## config.mk

```make
export PLATFORM = ihp-sg13g2
export DESIGN_NAME = xoodoo_rc_sequencer
export DESIGN_NICKNAME = d
export VERILOG_FILES = /design/src/rtl/xoodoo_sca_pkg.sv /design/src/rtl/xoodoo_rc_rom.sv /design/src/rtl/xoodoo_rc_sequencer.sv
export SDC_FILE = /design/constraint.sdc
export NUM_CORES = 1
export LEC_CHECK = 0
export ABC_CLOCK_PERIOD_IN_PS = 3900
export BUFFER_PORTS_ARGS = -buffer_cell sg13g2_buf_4
export CAP_MARGIN = 20
export CORE_AREA = 25 25 118 121
export CTS_BUF_LIST = sg13g2_buf_16
export DETAILED_ROUTE_END_ITERATION = 12
export DIE_AREA = 0 0 143 146
export GPL_ROUTABILITY_DRIVEN = 0
export PLACE_DENSITY_LB_ADDON = 0.15
export SLEW_MARGIN = 10
export SYNTH_ARGS = -nofsm -noshare
export SYNTH_HDL_FRONTEND = slang
export SYNTH_SLANG_ARGS = --single-unit
```

## constraint.sdc

```tcl
create_clock -name clk -period 3.9 [get_ports clk]
set_input_delay 0.585 -clock clk [delete_from_list [all_inputs] [get_ports clk]]
set_output_delay 0.585 -clock clk [all_outputs]
set_load 0.005 [all_outputs]
```

## src/rtl/xoodoo_sca_pkg.sv

```systemverilog
// Shared definitions for the masked Xoodoo round controller: round constants,
// FSM state encoding and the n_rounds legality rule.
package xoodoo_sca_pkg;

  localparam int NR_MAX = 12;

  // Round constants for rounds 0..11 of the 12-round Xoodoo schedule.
  localparam logic [31:0] RC_TABLE [0:NR_MAX-1] = '{
    32'h058, 32'h038, 32'h3C0, 32'h0D0, 32'h120, 32'h014,
    32'h060, 32'h02C, 32'h380, 32'h0F0, 32'h1A0, 32'h012
  };

  typedef enum logic [1:0] {
    ST_IDLE = 2'd0,
    ST_RUN  = 2'd1,
    ST_DONE = 2'd2
  } state_t;

  // A run is legal when it has 1..12 rounds and fills whole groups of rpc rounds.
  function automatic logic n_rounds_legal(input logic [3:0] n, input int rpc);
    return (n != 4'd0) && (int'(n) <= NR_MAX) && ((int'(n) % rpc) == 0);
  endfunction

endpackage

```

## src/rtl/xoodoo_rc_rom.sv

```systemverilog
// Combinational round-constant lookup: round index (0..11) -> 32-bit constant.
// Indices outside the schedule return zero.
module xoodoo_rc_rom
  import xoodoo_sca_pkg::*;
(
  input  logic [3:0]  idx,
  output logic [31:0] rc
);

  always_comb begin
    rc = '0;
    if (idx < 4'(NR_MAX)) rc = RC_TABLE[idx];
  end

endmodule

```

## src/rtl/xoodoo_rc_sequencer.sv

```systemverilog
// Round controller for masked Xoodoo: steps through the last n_rounds rounds at
// RPC rounds per cycle. Build macro XOODOO_RDI_STALL_EN gates rounds on rdi_valid.
module xoodoo_rc_sequencer
  import xoodoo_sca_pkg::*;
#(
  parameter int RPC = 1
) (
  input  logic             clk,
  input  logic             rst,
  input  logic             start,
  input  logic [3:0]       n_rounds,
  input  logic             rdi_valid,
  output logic             rdi_ready,
  output logic             round_en,
  output logic [32*RPC-1:0] rc_o,
  output logic [11:0]      round_oh,
  output logic             busy,
  output logic             done,
  output logic             err,
  output logic [1:0]       state_dbg
);

  // Handshake: in RUN, a group of RPC rounds is applied (round_en) in exactly the
  // cycles where the randomness is consumed (rdi_ready); rdi_valid may only hold
  // the sequencer back, it never skips a group.

  localparam logic [3:0] RPC_STEP = 4'(RPC);

  state_t              state, state_nxt;
  logic [3:0]          idx, idx_nxt;
  logic                advance;
  logic                legal;
  logic [32*RPC-1:0]   rc_nxt;

  assign legal = n_rounds_legal(n_rounds, RPC);

`ifdef XOODOO_RDI_STALL_EN
  assign advance = (state == ST_RUN) && rdi_valid;
`else
  logic unused_rdi_valid;
  assign unused_rdi_valid = rdi_valid;
  assign advance = (state == ST_RUN);
`endif

  assign round_en  = advance;
  assign rdi_ready = advance;
  assign busy      = (state != ST_IDLE);
  assign done      = (state == ST_DONE);
  assign state_dbg = state;

  always_comb begin
    state_nxt = state;
    idx_nxt   = idx;
    case (state)
      ST_IDLE: begin
        if (start && legal) begin
          state_nxt = ST_RUN;
          idx_nxt   = 4'(NR_MAX) - n_rounds;
        end
      end
      ST_RUN: begin
        if (advance) begin
          if ((idx + RPC_STEP) < 4'(NR_MAX)) begin
            idx_nxt = idx + RPC_STEP;
          end else begin
            state_nxt = ST_DONE;
            idx_nxt   = '0;
          end
        end
      end
      ST_DONE: state_nxt = ST_IDLE;
      default: begin
        state_nxt = ST_IDLE;
        idx_nxt   = '0;
      end
    endcase
  end

  // Constants are looked up for the index the next cycle will present, so the
  // output registers always hold the constants matching round_oh.
  for (genvar k = 0; k < RPC; k++) begin : g_lane
    logic [3:0] lane_idx;
    assign lane_idx = idx_nxt + 4'(k);
    xoodoo_rc_rom u_rom (
      .idx (lane_idx),
      .rc  (rc_nxt[32*k +: 32])
    );
  end

  always_ff @(posedge clk) begin
    if (rst) begin
      state    <= ST_IDLE;
      idx      <= '0;
      rc_o     <= '0;
      round_oh <= '0;
      err      <= 1'b0;
    end else begin
      state <= state_nxt;
      idx   <= idx_nxt;
      err   <= (state == ST_IDLE) && start && !legal;
      if (state_nxt == ST_RUN) begin
        rc_o     <= rc_nxt;
        round_oh <= 12'd1 << idx_nxt;
      end else begin
        rc_o     <= '0;
        round_oh <= '0;
      end
    end
  end

endmodule

```

==> results.md, run 1 <==
* Core area at 8710 um2
* Yosys top cell area share at 54.3%
* Most frequent cells in the layout: buf_4 (34), dfrbpq_1 (28), tiehi (28)
* Clk buf depth at 2
* Fin crit period at 1950 ps
* LEAKAGE at 350 nW
* Crit path kind: input port to register
* Fin area at 3410 um2
* Via count at 1009
* Vias/cell at 4.59
* Synth Cell Area at 2530 um2
* Critical-path top delay cell: a221oi_1
* Cts hold-fix bufs at 0
* DRT Wirelength at 5090 um
* Library cells used by synthesis at 30
* Slew @ Worst Pin at 439 ps
* Place WS at 1800 ps
* Die ar. at 20900 um2
* CP Capture Type: register
* Worst-Skew Late Latency at 130 ps
* Non-Filler Instances at 220
* Crit path DAT at 1960 ps
* DR DRC count at 0
* Site Rows at 25
* Tap Cells at 0
* Final Util at 39.1%
* Worst Skew at 1.19 ps
* Largest area contributor in the netlist: dfrbpq_1
* RSZ-0062 raised after global routing: no
* Final Cycle Share at 50.0%
* PortBufs at 34
* Total GRT Usage at 3.53%
* Largest net degree at the start of global routing at 8
* Seq/Total Area, Yosys at 54.3%
* Antenna cells at 0
* Initial core utilization at 29.0%
* Startpoint class of the critical path: input port
* Final Setup Violations at 0
* HP Class: register to register
* Die width at 143 um
* Initial DRC count at 16
* Area of the multi-input gates at 867 um2
* H-tree depth at 2
* Final Hold Vio Count at 0
* Crit-path max FO at 6
* Buffer count from post-CTS setup fixing at 0
* Number of max-cap violations at 0
* Post-Place Cells at 215
* Routed Antenna Nets at 0
* Post-CTS sizing at 0
* Status: finished clean
* Global-route wire length before repair at 7760 um
* Nets at 230
* Ports at 59
* Worst Setup Slack, final at 1950 ps
* PwrDens at 225 nW/um2
* Max-fanout violation count at 0
* Fillcell total at 558
* Fin. max-slew vios at 0
* Clock buffer count from CTS at 5
* Clock sinks at 28
* Fin Setup TNS at 0 ps
* Post-synthesis register bit count at 28
* Detailed placement HPWL at 4150 um
* Synthesized area per cell at 16.1 um2
* Placed inst area at 3180 um2
* Chip height at 146 um
* Critical path, cell by cell: buf_4, or2_1, a221oi_1, nor2_1, a221oi_1, buf_1, nand2b_2, or2_1, a21oi_1
* Vias in the first global route at 1115
* Clock-pin slew on the worst setup and hold paths at 20 ps
* Avg WL per Cell at 23.2 um
* Share of layout cells above drive strength 1 at 20.0%
* Cell count after synthesis at 157
* Most common cell after layout, fill and taps aside: buf_4
* Final hold slack at 345 ps
* Drt first pass iters at 4
* Max Clk Rate at 513 MHz
* Slew HR at 82.5%
* GRT overflow at 0
* Antenna violations before repair at 0
* Slowest stage delay, CP at 410 ps
* Peak VDD IR at 1.78 mV
* CTS root buffer: buf_16
* Sequential cell area at 1370 um2
* Top cells by area, synth: dfrbpq_1 (54%), buf_1 (6.9%), nor2_1 (6.0%), a21oi_1 (2.5%), nand2b_1 (2.5%)
* Total power at 0.765 mW
* Req. time, crit path at 3910 ps
* Synth warnings at 1
* CTS tree: built
* Area Overhead vs Synth at 34.8%
-- synth_stat cells --
cell type / n
a21o_1: 3
nand3b_1: 2
nor2b_1: 3
nor4_1: 2
inv_1: 9
a21oi_1: 7
o21ai_1: 6
dfrbpq_1: 28
xnor2_1: 4
and2_1: 3
and3_1: 1
buf_2: 4
nor2_1: 21
nand3_1: 2
a21oi_2: 1
tiehi: 1
tielo: 1
nor2_2: 1
nand2b_1: 7
nand2b_2: 2
and4_1: 1
nor3_1: 3
buf_1: 24
nor3_2: 1
a221oi_1: 4
buf_4: 1
or2_1: 5
nand2_1: 8
mux2_1: 1
or3_1: 1
-- state kept, by name, indices dropped and copies added (netlist names) --
name	flops
rc_o	9
round_oh	12
state_dbg	2
idx	4
err	1
-- path summary, 6_finish.rpt --
check                                  start            to  slack (ps)  depth (start not counted)
worst max register to register  state_dbg[1]       rc_o[9]        2350                          8
worst min register to register        idx[3]  state_dbg[1]         350                          1
worst min-delay path                  idx[3]  state_dbg[1]         350                          1
worst max-delay path             n_rounds[0]       rc_o[9]        1950                          9
-- where the power goes --
part | internal [mW] | total [mW] | switching, mW
registers | 0.409 | 0.415 | 0.00534
logic | 0.0394 | 0.0870 | 0.0475
clock network | 0.187 | 0.264 | 0.0767
-- worst max-delay path, delay by kind of cell --
| family | cells | cell delay, ps |
|---|---|---|
| simple gates | 4 | 430 |
| buf+inv | 2 | 300 |
| compound gates | 3 | 640 |
-- routing by layer --
metal	GRT usage, %	vias to the layer above	wire length (um)	share of wire, %
Metal5	0	-	0	0
Metal4	0	0	0	0
Metal3	5.99	0	2550	50
Metal2	8.31	425	2550	50
Metal1	-	584	-	-
-- kinds of logic (layout without fill, tap and decap cells) --
logic type	count (synthesis)	after routing	share of synthesized area, %
xor+xnor	4	4	2.30
other cells	2	51	0.574
simple gates	63	63	22.3
compound gates	21	21	9.05
mux	1	1	0.718
flops	28	28	54.3
buf+inv	38	52	10.8
-- layout make-up --
class,count,area share (%)
clock buffers,5,6.66
inverters,9,1.44
multi-input cells,89,25.5
flip-flops and latches,28,40.3
tie cells,51,10.9
repair buffers,38,15.3
Power figures use the tool's default switching activity.
==> run 2, diff against run 1 <==
--- a/config.mk
+++ b/config.mk
@@ -5,7 +5,7 @@
 export SDC_FILE = /design/constraint.sdc
 export NUM_CORES = 1
 export LEC_CHECK = 0
-export ABC_CLOCK_PERIOD_IN_PS = 3900
+export ABC_CLOCK_PERIOD_IN_PS = 1810
 export BUFFER_PORTS_ARGS = -buffer_cell sg13g2_buf_4
 export CAP_MARGIN = 20
 export CORE_AREA = 25 25 118 121
==> constraint.sdc (replaced) <==
create_clock -name clk -period 1.81 [get_ports clk]
set_input_delay 0.2715 -clock clk [delete_from_list [all_inputs] [get_ports clk]]
set_output_delay 0.2715 -clock clk [all_outputs]
set_load 0.005 [all_outputs]
==> run 2 against run 1 <==
Sequential cell count is the same. Utilization grew 0.44 points. Non-clock buffer count grew 5. Global-route usage shrank 0.092 points. Worst hold slack lost 50 ps. Largest power group unchanged.
==> results.md, run 2 (synthesis results as in run 1) <==
* Placed inst area at 3220 um2
* Vias/cell at 4.55
* Site Rows at 25
* Tap Cells at 0
* WL Metal2 at 2480 um
* Clock buffer count from CTS at 5
* Fin Setup TNS at 0 ps
* Metal4 routed WL at 65 um
* Buffer count from post-CTS setup fixing at 0
* Final Setup Violations at 0
* Crit path buffers/inverters at 2
* WP depth at 8
* Slew HR at 88.2%
* Antenna violations before repair at 0
* PortBufs at 34
* Number of max-cap violations at 0
* Fin area at 3450 um2
* Fin crit period at 1470 ps
* Max-fanout violation count at 0
* Reg-to-Reg End: round_oh[2]
* Routed length on Metal3 at 2540 um
* GRT overflow at 0
* Critical Path End: round_oh[2]
* Clock sinks at 28
* CP startpoint: n_rounds[0]
* Critical path, cell by cell: buf_4, or2_1, a221oi_1, nor2_1, a221oi_1, buf_1, nand3_1, nor2_1
* CP Capture Type: register
* Req. time, crit path at 1820 ps
* Initial DRC count at 34
* Worst Skew at 2.17 ps
* Critical-path top delay cell: a221oi_1
* Slowest stage delay, CP at 240 ps
* Area Overhead vs Synth at 36.3%
* PwrDens at 480 nW/um2
* Peak VDD IR at 3.73 mV
* LEAKAGE at 348 nW
* HP Class: input port to register
* Antenna cells at 0
* Post-CTS sizing at 0
* DRT Wirelength at 5080 um
* Crit-path max FO at 7
* Most common cell after layout, fill and taps aside: buf_4
* CTS tree: built
* Clk buf depth at 2
* Fin. max-slew vios at 0
* Worst-Skew Late Latency at 130 ps
* Total GRT Usage at 3.43%
* Via count at 1024
* Global-route wire length before repair at 7710 um
* Cts hold-fix bufs at 0
* Worst Reg-to-Reg Cells at 7
* Final Cycle Share at 81.5%
* Register with the highest flop count: round_oh
* Nets at 235
* Vias in the first global route at 1157
* Ports at 59
* Final Hold Vio Count at 0
* Reg-to-reg startpoint: state_dbg[1]
* R2R setup slack at 410 ps
* Max reg flops at 12
* DR DRC count at 0
* Largest registers: round_oh (12), rc_o (9), idx (4)
* Delay-heaviest family, CP: simple AND/OR/NAND/NOR gates
* CTS root buffer: buf_16
* Detailed placement HPWL at 4160 um
* RSZ-0062 raised after global routing: no
* Slew @ Worst Pin at 295 ps
* Clock-pin slew on the worst setup and hold paths at 20 ps
* Area of the multi-input gates at 867 um2
* Avg WL per Cell at 22.6 um
* Max Clk Rate at 678 MHz
* Drt first pass iters at 4
* Final hold slack at 295 ps
* Largest net degree at the start of global routing at 9
* Core area at 8710 um2
* Chip height at 146 um
* Die ar. at 20900 um2
* Status: finished clean
* Routed Antenna Nets at 0
* Startpoint class of the critical path: input port
* Sequential cell area at 1370 um2
* Most frequent cells in the layout: buf_4 (34), dfrbpq_1 (28), tiehi (28)
* Crit path kind: input port to register
* Fillcell total at 553
* Initial core utilization at 29.0%
* Share of layout cells above drive strength 1 at 20.0%
* Die width at 143 um
* Crit path DAT at 1480 ps
* H-tree depth at 2
run 2: final cells by class:
cell class | count | area share [%]
clock buffers | 5 | 6.58
inverters | 9 | 1.42
multi-input cells | 89 | 25.2
flip-flops and latches | 28 | 39.8
tie cells | 51 | 10.7
repair buffers | 43 | 16.3
run 2: how the worst min path moves through the flow:
stage / start / to / slack, ps / cells past startpoint
floorplan: idx[3] / state_dbg[1] / 320 / 1
global placement: idx[3] / state_dbg[1] / 340 / 1
detailed placement: idx[3] / state_dbg[1] / 350 / 1
CTS: rst / idx[1] / 290 / 2
global route: rst / idx[1] / 300 / 2
finish: rst / idx[1] / 300 / 2
run 2: metrics by stage:
step	util, %	power, mW	instances	setup WS (ps)
floorplan	-	1.03	206	452
global route	39.6	1.72	225	164
finish	39.6	1.66	225	335
detailed placement	37.0	1.09	220	174
CTS	39.6	1.68	225	318
global placement	37.0	1.09	220	168
run 2: power by group:
part	internal [mW]	total [mW]	switching, mW
logic	0.0896	0.193	0.103
clock network	0.402	0.569	0.167
registers	0.882	0.894	0.0115
total	1.37	1.66	0.281
run 2: per-layer routing:
layer   up-vias  global-route usage [%]  part of all wire, %
Metal4        0                       0                  1.3
Metal2      424                    7.76                   49
Metal3        6                    6.09                   50
Metal5        -                       0                    0
Metal1      594                       -                    -
run 2: worst reg2reg max path, stage by stage, from the launching register on:
cell      delay [ps]
dfrbpq_1         210
nand2b_1         130
a221oi_1         110
nor2_1            90
a221oi_1         240
buf_1            210
nand3_1          200
nor2_1            90
==> run 3, diff against run 2 <==
--- a/config.mk
+++ b/config.mk
@@ -5,13 +5,14 @@
 export SDC_FILE = /design/constraint.sdc
 export NUM_CORES = 1
 export LEC_CHECK = 0
-export ABC_CLOCK_PERIOD_IN_PS = 1810
+export ABC_AREA = 1
+export ABC_CLOCK_PERIOD_IN_PS = 1400
 export BUFFER_PORTS_ARGS = -buffer_cell sg13g2_buf_4
 export CAP_MARGIN = 20
-export CORE_AREA = 25 25 118 121
+export CORE_AREA = 25 25 120 123
 export CTS_BUF_LIST = sg13g2_buf_16
 export DETAILED_ROUTE_END_ITERATION = 12
-export DIE_AREA = 0 0 143 146
+export DIE_AREA = 0 0 145 148
 export GPL_ROUTABILITY_DRIVEN = 0
 export PLACE_DENSITY_LB_ADDON = 0.15
 export SLEW_MARGIN = 10
==> constraint.sdc (replaced) <==
create_clock -name clk -period 1.4 [get_ports clk]
set_input_delay 0.21 -clock clk [delete_from_list [all_inputs] [get_ports clk]]
set_output_delay 0.21 -clock clk [all_outputs]
set_load 0.005 [all_outputs]
==> run 3 against run 2 <==
Sequential power increased by 30%. Combinational power increased by 44%. Final area increased by 4.3%. Critical endpoint is now rc_o[7]. Global-route usage about the same. Worst hold slack got worse by 51 ps. Wire length increased by 1.7%. Clock skew about the same. Power increased by 31%. Largest power group unchanged. Via count increased by 5.0%. Highest routed layer unchanged.
==> results.md, run 3 <==
* Status: finished clean
* Die ar. at 21500 um2
* HP Class: input port to register
* Nets at 257
* Clk buf depth at 2
* Sequential cell area at 1370 um2
* DRT Wirelength at 5170 um
* Commonest cells in the netlist: dfrbpq_1 (28), buf_1 (24), nor2_1 (22), nand2_1 (18)
* Clock-pin slew on the worst setup and hold paths at 20 ps
* Post-synthesis register bit count at 28
* Hold Path Stages at 2
* Place WS at 71.1 ps
* Most frequent cells in the layout: buf_4 (35), dfrbpq_1 (28), tiehi (28)
* Cell count after synthesis at 170
* Library cells used by synthesis at 26
* Crit path kind: register to register
* LEAKAGE at 354 nW
* DR DRC count at 0
* Avg WL per Cell at 20.9 um
* Initial core utilization at 29.2%
* Most common cell after layout, fill and taps aside: buf_4
* Total GRT Usage at 3.41%
* Post-synthesis xor/xnor area fraction at 2.23%
* Ports at 59
* Top cells by area, synth: dfrbpq_1 (53%), buf_1 (6.7%), nor2_1 (6.1%), nand2_1 (5.0%), nand2_2 (4.6%)
* GRT overflow at 0
* Via count at 1075
* Cts hold-fix bufs at 0
* Drt first pass iters at 4
* Most frequent cell after synthesis: dfrbpq_1
* Area Overhead vs Synth at 38.0%
* Antenna cells at 0
* Core area at 8940 um2
* Synth warnings at 1
* Largest net degree at the start of global routing at 8
* Crit path DAT at 1280 ps
* Register with the highest flop count: round_oh
* Max-fanout violation count at 0
* Share of layout cells above drive strength 1 at 28.3%
* Routed Antenna Nets at 0
* Slew HR at 92.8%
* Total power at 2.17 mW
* Detailed placement HPWL at 4350 um
* Max Clk Rate at 784 MHz
* Post-synthesis mux area share at 0%
* Min-Delay Startpoint: rst
* Hold EP: idx[0]
* Fillcell total at 571
* Global-route wire length before repair at 7750 um
* Crit-path max FO at 5
* Area of the multi-input gates at 925 um2
* Slew @ Worst Pin at 180 ps
* PortBufs at 34
* Vias in the first global route at 1165
* Largest registers: round_oh (12), rc_o (9), idx (4)
* Antenna violations before repair at 0
* H-tree depth at 2
* Synth Cell Area at 2610 um2
* CP Capture Type: register
* PwrDens at 604 nW/um2
* Worst Skew at 1.91 ps
* Compound-Gate Fraction of Synth Area at 2.51%
* Fin crit period at 1280 ps
* Primary FF master, synth: dfrbpq_1
* RSZ-0062 raised after global routing: no
* Initial DRC count at 23
* Yosys top cell area share at 52.6%
* Largest family of logic cells by synthesized area: simple AND/OR/NAND/NOR gates
* Peak VDD IR at 3.86 mV
* Reg-to-reg startpoint: idx[1]
* Synthesized area per cell at 15.3 um2
* Fin. max-slew vios at 0
* Clock sinks at 28
* Largest area contributor in the netlist: dfrbpq_1
* Seq/Total Area, Yosys at 52.6%
* Max reg flops at 12
* Final Setup Violations at 0
* CTS tree: built
* Worst Reg-to-Reg Cells at 10
* CTS root buffer: buf_16
* CP startpoint: idx[1]
* Die width at 145 um
* Req. time, crit path at 1410 ps
* Final Util at 40.2%
* Worst-Skew Late Latency at 140 ps
* Final Cycle Share at 91.1%
* Reg-to-Reg End: rc_o[7]
* R2R setup slack at 120 ps
* Number of max-cap violations at 0
* Site Rows at 25
* Tap Cells at 0
* Chip height at 148 um
* Final Hold Vio Count at 0
* Clock buffer count from CTS at 5
* Vias/cell at 4.35
* Fin Setup TNS at 0 ps
* Startpoint class of the critical path: register
* Post-synthesis simple-gate area fraction at 30.8%
* Worst Setup Slack, final at 125 ps
-- run 3: changes by cell type after synthesis, sizes merged, moves of 5 or more --
cell | before | now
nand2 | 8 | 29
nor2 | 22 | 31
nand3 | 2 | 10
inv | 9 | 15
o21ai | 6 | 1
or2 | 5 | 0
-- run 3: repair_timing --
item | CTS | global route
gates resized for setup | 0 | 1
setup buffers | 0 | 4
setup endpoints to repair | 0 | 5
-- run 3: power breakdown --
group / total, mW / internal [mW] / switching (mW)
registers: 1.16 / 1.14 / 0.0140
clock network: 0.737 / 0.520 / 0.217
logic: 0.277 / 0.120 / 0.157
total: 2.17 / 1.78 / 0.388
-- run 3: worst max path at each step --
stage	endpoint	slack (ps)	cells past startpoint
2_1_floorplan	rc_o[5]	290	10
3_3_place_gp	rc_o[6]	50	13
3_5_place_dp	rc_o[6]	70	13
4_1_cts	rc_o[3]	80	10
5_1_grt	round_oh[3]	5	10
6_report	rc_o[7]	120	10
-- run 3: cell type report --
cell class / count / area share (%)
inverters: 15 / 2.68
clock buffers: 5 / 6.31
tie cells: 51 / 10.3
flip-flops and latches: 28 / 38.2
multi-input cells: 100 / 25.7
repair buffers: 48 / 16.8
-- run 3: through the flow --
step	cell area, um2	hold slack, ps	cells
after global placement	3340	377	238
after CTS	3560	237	243
final	3590	245	247
after detailed placement	3340	383	238
after global routing	3590	244	247
after floorplan	2960	266	219
-- run 3: cells by family after synthesis --
logic type / count (synthesis)
flip-flops: 28
XOR/XNOR: 4
other: 2
buffers and inverters: 40
AO/OA/AOI/OAI: 7
AND/OR/NAND/NOR: 89
-- run 3: per-layer routing --
| layer | track usage [%] | up-vias | wire [um] | share of wire, % |
|---|---|---|---|---|
| Metal1 | - | 633 | - | - |
| Metal2 | 8.43 | 438 | 2870 | 55 |
| Metal3 | 5.57 | 4 | 2290 | 44 |
| Metal4 | 0 | 0 | 10 | 0.19 |
| Metal5 | 0 | - | 0 | 0 |
-- run 3: critical path, cell delays in order, from the launching register on --
cell and delay [ps]:
dfrbpq_1 240, nand2_2 70, nand2b_2 50, nand3_1 130
buf_1 100, nand3b_1 50, nand2_2 60, nand2b_2 140
nand2_1 140, nand2_1 80, a21oi_1 90
